File: src/rtl/riscv_tag_trap_ctrl_pkg.sv
`default_nettype none
// +----------------------------------------------------------------------+
// | riscv_tag_trap_ctrl_pkg                                              |
// | Shared types and cause-bit indices for the DIFT tag-trap controller. |
// | Rev 1.0                                                              |
// +----------------------------------------------------------------------+
package riscv_tag_trap_ctrl_pkg;

  typedef enum logic [1:0] {
    TT_IDLE = 2'd0,
    TT_HALT = 2'd1,
    TT_TRAP = 2'd2
  } tag_trap_state_e;

  localparam int TAG_CAUSE_S1 = 0;
  localparam int TAG_CAUSE_S2 = 1;
  localparam int TAG_CAUSE_D  = 2;
  localparam int TAG_CAUSE_PC = 3;

  // Per-operand violation mask in {pc,d,s2,s1} order.
  function automatic logic [3:0] tag_viol_mask(
    input logic chk_s1, input logic tag_s1,
    input logic chk_s2, input logic tag_s2,
    input logic chk_d,  input logic tag_d,
    input logic chk_pc, input logic tag_pc
  );
    logic [3:0] m;
    m               = 4'b0000;
    m[TAG_CAUSE_S1] = chk_s1 & tag_s1;
    m[TAG_CAUSE_S2] = chk_s2 & tag_s2;
    m[TAG_CAUSE_D]  = chk_d  & tag_d;
    m[TAG_CAUSE_PC] = chk_pc & tag_pc;
    return m;
  endfunction

endpackage
`default_nettype wire

File: src/rtl/riscv_tag_trap_ctrl_sat_counter.sv
`default_nettype none
// +----------------------------------------------------------------------+
// | riscv_sat_counter                                                    |
// | Saturating up-counter with synchronous clear (clear has priority).   |
// | Rev 1.0                                                              |
// +----------------------------------------------------------------------+
module riscv_sat_counter #(
  parameter int WIDTH = 16
) (
  input  logic             clk,
  input  logic             rst,
  input  logic             inc,
  input  logic             clr,
  output logic [WIDTH-1:0] value
);

  logic [WIDTH-1:0] r_value;

  always_ff @(posedge clk) begin
    if (rst) begin
      r_value <= '0;
    end else if (clr) begin
      r_value <= '0;
    end else if (inc && (r_value != {WIDTH{1'b1}})) begin
      r_value <= r_value + 1'b1;
    end
  end

  assign value = r_value;

endmodule
`default_nettype wire

File: src/rtl/riscv_tag_trap_ctrl.sv
`default_nettype none
// +----------------------------------------------------------------------+
// | riscv_tag_trap_ctrl                                                  |
// | Kills, drains and traps on DIFT tag-check violations in EX.          |
// | Rev 1.0                                                              |
// +----------------------------------------------------------------------+
module riscv_tag_trap_ctrl
  import riscv_tag_trap_ctrl_pkg::*;
#(
  parameter int DRAIN_CYCLES = 2,
  parameter int CNT_WIDTH    = 16
) (
  input  logic                 clk,
  input  logic                 rst,
  input  logic                 enable_i,
  input  logic                 ex_valid_i,
  input  logic                 check_s1_i,
  input  logic                 check_s2_i,
  input  logic                 check_d_i,
  input  logic                 check_pc_i,
  input  logic                 tag_s1_i,
  input  logic                 tag_s2_i,
  input  logic                 tag_d_i,
  input  logic                 tag_pc_i,
  input  logic [31:0]          ex_pc_i,
  input  logic [31:0]          ex_instr_i,
  input  logic                 trap_ack_i,
  input  logic                 clr_cnt_i,
  output logic                 kill_o,
  output logic                 halt_o,
  output logic                 trap_req_o,
  output logic [3:0]           cause_o,
  output logic [31:0]          epc_o,
  output logic [31:0]          einstr_o,
  output logic [CNT_WIDTH-1:0] viol_cnt_o
);

  localparam logic [3:0] c_drain_load = 4'(DRAIN_CYCLES - 1);

  tag_trap_state_e r_state;
  tag_trap_state_e w_next_state;
  logic [3:0]      r_drain;
  logic [3:0]      r_cause;
  logic [31:0]     r_epc;
  logic [31:0]     r_einstr;
  logic [3:0]      w_viol_mask;
  logic            w_viol;
  logic            w_accept;

  assign w_viol_mask = tag_viol_mask(check_s1_i, tag_s1_i, check_s2_i, tag_s2_i,
                                     check_d_i, tag_d_i, check_pc_i, tag_pc_i);
  assign w_viol      = ex_valid_i & enable_i & (|w_viol_mask);
  // Violations only count when the controller is free to respond.
  assign w_accept    = (r_state == TT_IDLE) & w_viol;

  always_ff @(posedge clk) begin
    if (rst) begin
      r_state <= TT_IDLE;
    end else begin
      r_state <= w_next_state;
    end
  end

  always_comb begin
    w_next_state = r_state;
    case (r_state)
      TT_IDLE: if (w_viol) w_next_state = TT_HALT;
      TT_HALT: if (r_drain == 4'd0) w_next_state = TT_TRAP;
      TT_TRAP: if (trap_ack_i) w_next_state = TT_IDLE;
      default: w_next_state = TT_IDLE;
    endcase
  end

  always_comb begin
    kill_o     = w_accept;
    halt_o     = (r_state == TT_HALT) || (r_state == TT_TRAP);
    trap_req_o = (r_state == TT_TRAP);
  end

  always_ff @(posedge clk) begin
    if (rst) begin
      r_drain  <= 4'd0;
      r_cause  <= 4'd0;
      r_epc    <= 32'd0;
      r_einstr <= 32'd0;
    end else if (w_accept) begin
      r_drain  <= c_drain_load;
      r_cause  <= w_viol_mask;
      r_epc    <= ex_pc_i;
      r_einstr <= ex_instr_i;
    end else if ((r_state == TT_HALT) && (r_drain != 4'd0)) begin
      r_drain  <= r_drain - 4'd1;
    end
  end

  assign cause_o  = r_cause;
  assign epc_o    = r_epc;
  assign einstr_o = r_einstr;

  riscv_sat_counter #(
    .WIDTH (CNT_WIDTH)
  ) u_viol_cnt (
    .clk   (clk),
    .rst   (rst),
    .inc   (w_accept),
    .clr   (clr_cnt_i),
    .value (viol_cnt_o)
  );

endmodule
`default_nettype wire

File: config.mk
export PLATFORM = ihp-sg13g2
export DESIGN_NAME = riscv_tag_trap_ctrl
export DESIGN_NICKNAME = d
export VERILOG_FILES = /design/src/rtl/riscv_tag_trap_ctrl_pkg.sv /design/src/rtl/riscv_tag_trap_ctrl_sat_counter.sv /design/src/rtl/riscv_tag_trap_ctrl.sv
export SDC_FILE = /design/constraint.sdc
export NUM_CORES = 1
export LEC_CHECK = 0
export ABC_AREA = 0
export BUFFER_PORTS_ARGS = -buffer_cell sg13g2_buf_1
export CORE_AREA = 17 17 139 142
export CTS_CLUSTER_SIZE = 6
export DETAILED_ROUTE_END_ITERATION = 8
export DIE_AREA = 0 0 156 159
export PLACE_DENSITY = 0.81
export SYNTH_ARGS = -nofsm -noshare
export SYNTH_HDL_FRONTEND = slang
export SYNTH_SLANG_ARGS = --single-unit
File: constraint.sdc
create_clock -name clk -period 1.2 [get_ports clk]
set_input_delay 0.12 -clock clk [delete_from_list [all_inputs] [get_ports clk]]
set_output_delay 0.12 -clock clk [all_outputs]
set_load 0.01 [all_outputs]
Word level (Yosys, flattened, before mapping):

Cells that the tools add are included.

* add/sub/neg operators: 2
* eq/ne operators: 6
* mux-type cells: 6
* bitwise gates (word level): 7
* reductions and logical operators: 11

Operators by type and width (number)
* adder 16 x 1 -> 16 bit, second input constant: 1
* != test 16 bit, second input constant: 1
* AND 1 bit: 7
* 2-to-1 mux 2 bit: 3
* != test 2 bit, second input constant: 3
* one-hot mux 2 bit (3 select lines): 1
* logical NOT 4 bit: 1
* nonzero test 4 bit: 1
* OR reduction 2 bit: 2
* OR reduction 4 bit: 1
* subtractor 4 x 1 -> 4 bit, second input constant: 1
* AND reduction 3 bit: 1
* == test 2 x 1 -> 1 bit, second input constant: 1
* == test 2 bit, second input constant: 1
* logical AND 1 bit: 2
* logical NOT 2 bit: 1
* 2-to-1 mux 1 bit: 2
* nonzero test 2 bit: 1
* logical OR 1 bit: 1

* register bits: 90
* input port bits: 78
* output and inout port bits: 87
* word-level logic and storage cells: 39

Logic depth before layout (Yosys ltp):

Gate-level depths: netlist of run 1.

* word-level depth: 5
* gate-level depth with buffers: 9

By module:

From an unflattened synthesis of run 1, not the netlist that was laid out.

* cell total of the unflattened synthesis: 446
* area, all modules: 8311.7 µm²

Modules (own cells, without submodules)
* riscv_tag_trap_ctrl: times used 1, cells each 353, area each 6778.5 µm², sequential area each 3625.2 µm²
* riscv_sat_counter: times used 1, cells each 93, area each 1533.2 µm², sequential area each 783.8 µm²

Worst setup path after synthesis of run 1:

No wires, ideal clock.

* path type: flip-flop to flip-flop
* from: register u_viol_cnt.r_value[1], in the netlist u_viol_cnt.value[1]
* to: register u_viol_cnt.r_value[12], in the netlist u_viol_cnt.value[12]
* setup time: 127 ps
* arrival: 1009 ps
* required time: 1073 ps
* slack: 65 ps
* cell stages (with the launch flop): 6
* path buffers: 0
* clock period less this slack: 1135 ps
* cells stage by stage: dfrbpq_1 -> and4_1 -> and3_1 -> nand4_1 -> or3_1 -> a21oi_1

* word-level cells in the longest chain between the ends: 2
* elaborated cells on any way between the ends: 3
* classes of those cells: 1 x add/sub; 1 x eq/ne; 1 x reduce/logical

RTL lines
* from (decl): RTL line riscv_tag_trap_ctrl_sat_counter.sv:17 `logic [WIDTH-1:0] r_value;`
* from (signal assigned): RTL line riscv_tag_trap_ctrl_sat_counter.sv:25 `r_value <= r_value + 1'b1;`
* branches (longest 2 deep; another with adder 16 x 1 -> 16 bit)

Several ways; the timed one is not identified.
A chain may end at the register's enable or synchronous reset.

Worst setup path in the final report of run 1:

* from: register r_state[0]
* to: output kill_o

* word-level cells in the longest chain between the ends: 2

RTL lines
* from (decl): RTL line riscv_tag_trap_ctrl.sv:40 `tag_trap_state_e r_state;`
* from (signal assigned): RTL line riscv_tag_trap_ctrl.sv:60 `r_state <= w_next_state;`
* logical NOT 2 bit: RTL line riscv_tag_trap_ctrl.sv:54 `assign w_accept = (r_state == TT_IDLE) & w_viol;`
* AND 1 bit: RTL line riscv_tag_trap_ctrl.sv:54
* to (decl): RTL line riscv_tag_trap_ctrl.sv:29 `output logic kill_o,`

Every way passes these cells.

==> results of run 1 <==
## sequential cells by signal, summed over array words and instances (netlist names)
signal / cells
einstr_o: 32
r_drain: 4
cause_o: 4
epc_o: 32
u_viol_cnt.value: 16
r_state: 2
## placed cells by master (no fill, tap or decap)
cell type,instances
buf_4,3
and4_1,5
nand2b_2,1
buf_8,23
nand3b_1,2
xnor2_1,9
inv_1,13
o21ai_1,6
nand2b_1,2
buf_1,215
nor2_1,11
nor2b_1,3
tiehi,90
nand2_1,137
a22oi_1,3
and3_1,2
nor2_2,1
a21oi_2,1
a21oi_1,79
dfrbpq_2,8
dfrbpq_1,82
nand4_1,6
nor4_1,8
inv_4,1
buf_2,10
nor4_2,1
nand3_1,9
nor3_1,6
or2_1,2
or4_1,1
or3_1,4
dlygate4sd3_1,72
and2_1,1
buf_16,1
## worst min-delay path by stage
stage	startpoint	to	slack (ps)	cells past startpoint
floorplan	ex_instr_i[0]	einstr_o[0]	230	2
global placement	cause_o[1]	cause_o[1]	280	2
detailed placement	ex_pc_i[9]	epc_o[9]	290	3
CTS	check_s1_i	cause_o[0]	1	3
global route	check_s1_i	cause_o[0]	3	3
finish	clr_cnt_i	u_viol_cnt.value[13]	20	3
## final cells by class
class / instances / area [um^2] / area share
tie: 90 / 653 / 0.0581
multi-input combinational: 300 / 2620 / 0.233
sequential: 90 / 4420 / 0.394
clock buffer: 17 / 392 / 0.0349
inverter: 8 / 49.0 / 0.00436
timing repair buffer: 307 / 3070 / 0.273
clock inverter: 6 / 32.7 / 0.00291
## stage by stage
step	area [um^2]	util
global route	11200	0.765
global placement	9460	0.644
finish	11200	0.765
floorplan	7930	-
detailed placement	9460	0.644
CTS	11100	0.753
## worst min-delay path: cells and delay by family
kind            cells  cell delay (ps)
compound gates      1               40
buf+inv             1               50
simple gates        1              100
## where the power goes
group / switching (W) / internal [W]
combinational: 0.000294 / 0.000312
clock: 0.000759 / 0.00102
sequential: 0.0000353 / 0.00419
total: 0.00109 / 0.00552
## cell families (layout without fill, tap and decap cells)
family	Yosys count	in the layout	synth area share
AO/OA/AOI/OAI	89	89	0.112
XOR/XNOR	9	9	0.0179
buffers and inverters	35	338	0.0366
flip-flops	90	90	0.605
other	1	90	0.000996
AND/OR/NAND/NOR	202	202	0.228
## routing by layer
layer | global-route usage | part of all wire
Metal2 | 0.287 | 0.57
Metal3 | 0.137 | 0.38
Metal4 | 0.00766 | 0.051
Metal5 | 0 | 0
## timing repair
item | CTS | global route
setup buffers | 2 | 11
hold buffers | 71 | 1
resized for setup | 3 | 15
pin swaps | 1 | 8
endpoints found under the setup margin | 1 | 53
endpoints found under the hold margin | 68 | 1
==> impl_metrics.json, run 1 <==
{
  "status": "complete, but fails checks",
  "failed_checks": "fanout limit",
  "yosys.cell_types.count": 27,
  "power_leakage_nw": 298,
  "path_depth": 6,
  "die-area_mm2": 0.0248,
  "timing.setup.critical_path_class": "register to primary output",
  "r2r_setup_slack_ps": 70,
  "setup_ws_ps": 54.0,
  "final_net_count": 892,
  "grt_use_total": 0.104,
  "worst-path-buf-inv": 3,
  "wl_per_cell_um": 23.3,
  "via_per_inst": 5.22,
  "drv_fanout": 1,
  "antenna_found_initial": 0,
  "stdcell_count": 818,
  "ir_drop_mv": 7.52,
  "drive_above_1_share": 0.0611,
  "finalSetupViolCount": 0,
  "cp_max_fo": 6,
  "max_stage_delay_ps": 190,
  "powerDensity_mw_per_mm2": 589,
  "p_total_w": 0.00661,
  "numClockSinks": 90,
  "hold_viol": 0,
  "clkTransAtPathRegs_ps": 30,
  "numCtsBuffers": 17,
  "die_y_um": 159,
  "tightest_slew_ps": 272,
  "die_x_um": 156,
  "dpl_worst_slack_ps": 7.36,
  "hold_class": "input pin to register",
  "grt_pass1_wl_mm": 29.2,
  "r2r-end": "u_viol_cnt.value[3]",
  "route.metal3.wl_mm": 7.19,
  "drt-total-wl_mm": 19.0,
  "dp_cells": 710,
  "min_period_ps": 1150,
  "ys_top_cells_by_area": "dfrbpq_1 (60%), nand2_1 (14%), a21oi_1 (10%)",
  "clk_path_buf_depth": 2,
  "io_pins": 165,
  "maxCapViolCount": 0,
  "htreeDepth": 4,
  "finalCritPeriodShare": 0.955,
  "setup_tns_ps": 0,
  "start_kind": "register",
  "drcViolationCount": 0,
  "syn_area_per_cell_um2": 17.1,
  "end_kind": "primary output",
  "insertion_delay_ps": 340,
  "syn2layout_area_growth_pct": 54.2,
  "gr-total-overflow": 0,
  "coreArea_mm2": 0.0147,
  "cpMaxStageDelayCell": "dfrbpq_2",
  "rr_worst_depth": 5,
  "ant_nets": 0,
  "first_iter_violations": 273,
  "initial_core_util": 0.496,
  "rsz0062_at_grt": "yes",
  "yosys.area.top_type": "dfrbpq_1",
  "dp_hpwl_mm": 13.6,
  "critical_path.startpoint": "r_state[0]",
  "cpLargestDelayFamily": "simple AND/OR/NAND/NOR gates",
  "synthTopCellsByCount": "nand2_1 (137), dfrbpq_1 (90), a21oi_1 (80)",
  "hold_ws_ps": 15.8,
  "crit_arrival_ps": 1030,
  "grt_pass1_vias": 4210,
  "num_rows": 32,
  "fillCellCount": 610,
  "fmax_ghz": 0.873,
  "syn_inst": 426,
  "wirelength_metal2_mm": 10.9,
  "yosys.area.top_type_share": 0.605,
  "yosysMostFrequentCell": "nand2_1",
  "cp.required_ps": 1080,
  "drtPass1Iterations": 5,
  "path_cells": "nor2_2 > nand3_1 > nand2b_2 > inv_4 > buf_16 > buf_8",
  "synth_area_mm2": 0.00729,
  "root_buffer": "buf_4",
  "gp_congestion": 0.564,
  "synthFlopType": "dfrbpq_1",
  "relSlewSlack": 0.892,
  "tap_cells": 0,
  "dr_total_vias": 4269,
  "regToRegStartpoint": "u_viol_cnt.value[14]",
  "diodes": 0,
  "worstSetupEndpoint": "kill_o",
  "synth-seq-cells": 90,
  "final_max_slew_viol_count": 0,
  "ys_warn_count": 1,
  "cts_tree": "done",
  "grt_max_degree": 17,
  "clock_skew_ps": 4.64,
  "route.metal4.wl_um": 977,
  "port_buffers": 164,
  "synth-seq-area-share": 0.605
}
(Power assumes the default switching activity.)
==> inputs of run 2 (changes only) <==
- BUFFER_PORTS_ARGS: -buffer_cell sg13g2_buf_1 -> -buffer_cell sg13g2_buf_4
==> run 2 against run 1 <==
The flow still finishes with violations (fanout limit). Utilization up 8.3 points. Die area did not move. Final area is 11% higher. Setup slack lost 50 ps. Global-route usage rose by 0.44 points. Wire length up 5.2%. Non-clock buffer count is 4 lower. Worst hold slack better by 50 ps. Critical path type is now register to register. Highest routed layer is now Metal5.
==> impl_metrics.json, run 2 (synthesis results as in run 1) <==
{
  "status": "complete, but fails checks",
  "failed_checks": "fanout limit",
  "coreArea_mm2": 0.0147,
  "die_x_um": 156,
  "numCtsBuffers": 17,
  "clk_path_buf_depth": 2,
  "cts_tree": "done",
  "htreeDepth": 4,
  "start_kind": "register",
  "hold_end": "r_state[1]",
  "gp_congestion": 0.575,
  "top_layer_used": "Metal5",
  "die-area_mm2": 0.0248,
  "grt_pass1_wl_mm": 30.3,
  "r2r-end": "einstr_o[22]",
  "path_cells": "nor2_2 > nand3_1 > nand2b_2 > inv_4 > buf_4 > buf_8 > buf_2 > nand2_1 > a21oi_1",
  "regToRegStartpoint": "r_state[0]",
  "end_kind": "register",
  "clkTransAtPathRegs_ps": 30,
  "drtPass1Iterations": 5,
  "min_path_cells": 4,
  "drt-total-wl_mm": 20.0,
  "fillCellCount": 481,
  "syn2layout_area_growth_pct": 70.9,
  "layout_common_cells": "buf_4 (170), nand2_1 (135), tiehi (90)",
  "clock_skew_ps": 5.09,
  "drcViolationCount": 0,
  "ant_nets": 0,
  "route.metal4.wl_um": 838,
  "powerDensity_mw_per_mm2": 544,
  "die_y_um": 159,
  "relSlewSlack": 0.915,
  "max_stage_delay_ps": 190,
  "worst-path-buf-inv": 4,
  "initial_core_util": 0.496,
  "maxCapViolCount": 0,
  "min-delay-start": "trap_ack_i",
  "placed_area_mm2": 0.0106,
  "gr-total-overflow": 0,
  "dp_hpwl_mm": 14.1,
  "tap_cells": 0,
  "io_pins": 165,
  "wl_per_cell_um": 24.6,
  "cp_max_fo": 8,
  "via_per_inst": 5.28,
  "dr_total_vias": 4299,
  "path_depth": 9,
  "insertion_delay_ps": 330,
  "first_iter_violations": 339,
  "cp.required_ps": 1400,
  "port_buffers": 164,
  "hold_ws_ps": 66.0,
  "root_buffer": "buf_4",
  "crit_arrival_ps": 1390,
  "grt_use_total": 0.108,
  "wirelength_metal2_mm": 11.6,
  "power_leakage_nw": 269,
  "grt_max_degree": 17,
  "rsz0062_at_grt": "yes",
  "final_common_cell": "buf_4",
  "ir_drop_mv": 12.6,
  "numClockSinks": 90,
  "drv_fanout": 1,
  "timing.setup.critical_path_class": "register to register",
  "final_max_slew_viol_count": 0,
  "finalCritPeriodShare": 0.996,
  "finalSetupViolCount": 0,
  "hold_class": "input pin to register",
  "final_area_mm2": 0.0125,
  "grt_pass1_vias": 4246,
  "finish.utilization": 0.848,
  "route.metal3.wl_mm": 7.48,
  "hold_viol": 0,
  "cpMaxStageDelayCell": "dfrbpq_2",
  "drive_above_1_share": 0.280,
  "cpLargestDelayFamily": "simple AND/OR/NAND/NOR gates",
  "r2r_setup_slack_ps": 4,
  "fmax_ghz": 0.836,
  "num_rows": 32,
  "antenna_found_initial": 0,
  "rr_worst_depth": 9,
  "diodes": 0,
  "min_period_ps": 1200,
  "tightest_slew_ps": 214,
  "final_net_count": 888
}
==> run 2: how the worst max path moves through the flow <==
stage | startpoint | to | slack [ps]
floorplan | u_viol_cnt.value[1] | u_viol_cnt.value[12] | 60
global placement | u_viol_cnt.value[2] | u_viol_cnt.value[7] | 50
detailed placement | tag_pc_i | einstr_o[26] | -10
CTS | r_state[1] | kill_o | -50
global route | r_state[0] | kill_o | -90
finish | r_state[0] | einstr_o[22] | 4
==> run 2: per-layer routing <==
| layer | vias up | GRT usage |
|---|---|---|
| Metal4 | 5 | 0 |
| Metal1 | 2182 | - |
| Metal3 | 129 | 0.145 |
| Metal5 | - | 0 |
| Metal2 | 1983 | 0.304 |
==> run 2: per-stage QoR <==
stage	power (W)	instances	TNS (ps)	setup slack [ps]
floorplan	0.00447	515	0	64.9
CTS	0.00676	808	-66.5	-49.4
detailed placement	0.00484	706	-9.70	-9.70
finish	0.00678	814	0	4.41
global route	0.00700	814	-1160	-85.8
global placement	0.00482	706	0	54.2
==> run 2: area by class of cell <==
class	count	area [um^2]	share of cell area
Sequential cell	90	4420	0.355
Timing Repair Buffer	303	4260	0.342
Multi-Input combinational cell	300	2650	0.213
Tie cell	90	653	0.0524
Clock buffer	17	392	0.0315
Inverter	8	49.0	0.00393
Clock inverter	6	32.7	0.00262
==> run 2: what timing repair did <==
action / 4_1_cts / 5_1_grt
gates cloned: 0 / 0
endpoints found under the setup margin: 7 / 74
resized for setup: 6 / 34
pin swaps: 3 / 7
setup buffers: 5 / 9
hold buffers: 74 / 0
endpoints found under the hold margin: 69 / 0
==> run 2: worst reg2reg max path, delay by kind of cell, from the launching register on <==
family / cells / stage delay [ps]
and+or+nand+nor: 4 / 440
DFF: 1 / 190
AOI/OAI and AO/OA: 1 / 90
buffers and inverters: 4 / 340
==> run 2: where the power goes <==
group	internal [W]	switching, W	total, W
registers	0.00419	0.0000400	0.00423
clock network	0.00102	0.000752	0.00177
logic	0.000458	0.000314	0.000772
total	0.00567	0.00111	0.00678
==> inputs of run 3 (changes only) <==
- CORE_AREA: 17 17 139 142 -> 20 20 142 145
- DIE_AREA: 0 0 156 159 -> 0 0 162 165
- RECOVER_POWER: default -> 50
==> run 3 against run 2 <==
The flow still finishes with violations (fanout limit). Clock power about the same. Sequential power about the same. Clock-buffer cell count unchanged. Worst hold slack worse by 24 ps. Flip-flop and latch count unchanged. Total power down 0.81%. Non-clock buffer count up 4. Global-route usage down 0.49 points. Critical path depth down 2. Via count down 1.7%. Register-to-register slack better by 30 ps. Wire length up 2.6%. Critical path type is now register to primary output.
==> impl_metrics.json, run 3 (synthesis results as in run 1) <==
{
  "status": "complete, but fails checks",
  "failed_checks": "fanout limit",
  "final_net_count": 892,
  "ir_drop_mv": 12.7,
  "die_x_um": 162,
  "cpMaxStageDelayCell": "dfrbpq_2",
  "die-area_mm2": 0.0267,
  "final_max_slew_viol_count": 0,
  "start_kind": "register",
  "via_per_inst": 5.17,
  "drive_above_1_share": 0.177,
  "critical_path.startpoint": "r_state[0]",
  "p_total_w": 0.00672,
  "cts_tree": "done",
  "path_common_cell": "buf_8",
  "root_buffer": "buf_4",
  "drcViolationCount": 0,
  "rr_worst_depth": 6,
  "initial_core_util": 0.496,
  "htreeDepth": 4,
  "path_cells": "nor2_2 > nand3_1 > nand2b_1 > buf_2 > inv_4 > buf_8 > buf_8",
  "antenna_found_initial": 0,
  "cp_max_fo": 6,
  "power_leakage_nw": 267,
  "maxCapViolCount": 0,
  "clk_path_buf_depth": 2,
  "rsz0062_at_grt": "yes",
  "dr_total_vias": 4225,
  "io_pins": 165,
  "gp_congestion": 0.582,
  "drtPass1Iterations": 4,
  "finalCritPeriodShare": 0.974,
  "hold_class": "input pin to register",
  "worstSetupEndpoint": "kill_o",
  "first_iter_violations": 196,
  "drt-total-wl_mm": 20.5,
  "final_common_cell": "nand2_1",
  "coreArea_mm2": 0.0147,
  "crit_arrival_ps": 1050,
  "hold_viol": 0,
  "syn2layout_area_growth_pct": 67.2,
  "r2r-end": "u_viol_cnt.value[11]",
  "numCtsBuffers": 17,
  "regToRegStartpoint": "u_viol_cnt.value[3]",
  "layout_common_cells": "nand2_1 (137), buf_4 (97), tiehi (90)",
  "insertion_delay_ps": 330,
  "r2r_setup_slack_ps": 30,
  "end_kind": "primary output",
  "fmax_ghz": 0.855,
  "diodes": 0,
  "final_area_mm2": 0.0122,
  "powerDensity_mw_per_mm2": 551,
  "tightest_slew_ps": 222,
  "numClockSinks": 90,
  "relSlewSlack": 0.912,
  "dp_hpwl_mm": 14.5,
  "ant_nets": 0,
  "min_period_ps": 1170,
  "placed_area_mm2": 0.0106,
  "finalSetupViolCount": 0,
  "wl_per_cell_um": 25.1,
  "drv_fanout": 1,
  "grt_max_degree": 17,
  "max_stage_delay_ps": 190,
  "clock_skew_ps": 3.16,
  "port_buffers": 164,
  "num_rows": 32,
  "timing.setup.critical_path_class": "register to primary output",
  "grt_pass1_vias": 4304,
  "cp.required_ps": 1080,
  "die_y_um": 165,
  "grt_use_total": 0.103,
  "grt_pass1_wl_mm": 30.6,
  "tap_cells": 0,
  "clkTransAtPathRegs_ps": 30,
  "gr-total-overflow": 0
}
run 3: changes by cell type in the layout (fill, tap and decap cells not counted), moves of 2 or more:
| cell | previous run | this run |
|---|---|---|
| a21oi_1 | 76 | 73 |
| a21oi_2 | 4 | 7 |
| buf_1 | 36 | 86 |
| buf_2 | 16 | 8 |
| buf_4 | 170 | 97 |
| dlygate4sd2_1 | 0 | 35 |
| nand2_1 | 135 | 137 |
| nand2_2 | 2 | 0 |
run 3: critical path, delay by kind of cell, from the launching register on:
kind,cells,cell delay [ps]
simple gates,3,260
flops,1,190
buf+inv,4,270
run 3: how the worst min path moves through the flow:
stage / from / end / cells past startpoint / slack (ps)
floorplan: ex_instr_i[0] / einstr_o[0] / 2 / 230
global placement: rst / r_state[1] / 2 / 290
detailed placement: rst / r_state[1] / 2 / 290
CTS: trap_ack_i / r_state[1] / 4 / 0.6
global route: clr_cnt_i / u_viol_cnt.value[7] / 3 / 30
finish: clr_cnt_i / u_viol_cnt.value[8] / 3 / 40
run 3: report_power, final:
group	total, W	switching [W]	internal (W)
Clock	0.00176	0.000738	0.00102
Combinational	0.000736	0.000316	0.000420
Sequential	0.00423	0.0000340	0.00419
run 3: layer usage:
layer	vias up	wire, um	global-route usage
Metal3	95	7830	0.138
Metal5	-	0	0
Metal4	0	699	0.00402
Metal1	2195	-	-
Metal2	1935	12000	0.293
run 3: repair_timing:
| action | 4_1_cts | 5_1_grt |
|---|---|---|
| hold buffers | 73 | 1 |
| hold endpoints to repair | 73 | 1 |
| gates resized for setup | 17 | 27 |
| setup endpoints to repair | 14 | 75 |
| setup buffers | 8 | 9 |
| pin swaps | 2 | 6 |
run 3: per-stage QoR:
stage / utilization / hold slack (ps) / std cells / setup slack (ps) / setup TNS, ps
after floorplan: - / 226 / 515 / 64.9 / 0
after global placement: 0.721 / 288 / 709 / 30.1 / 0
after detailed placement: 0.721 / 291 / 709 / -44.7 / -171
after CTS: 0.840 / 0.571 / 811 / 2.15 / 0
after global routing: 0.830 / 30.3 / 818 / -50.5 / -207
final: 0.830 / 41.7 / 818 / 31.1 / 0
run 3: final cells by class:
cell class,instances,area [um^2]
Sequential cell,90,4420
Timing Repair Buffer,307,4000
Multi-Input combinational cell,300,2650
Fill cell,516,2500
Tie cell,90,653
Clock buffer,17,392
Inverter,8,49.0
Clock inverter,6,32.7
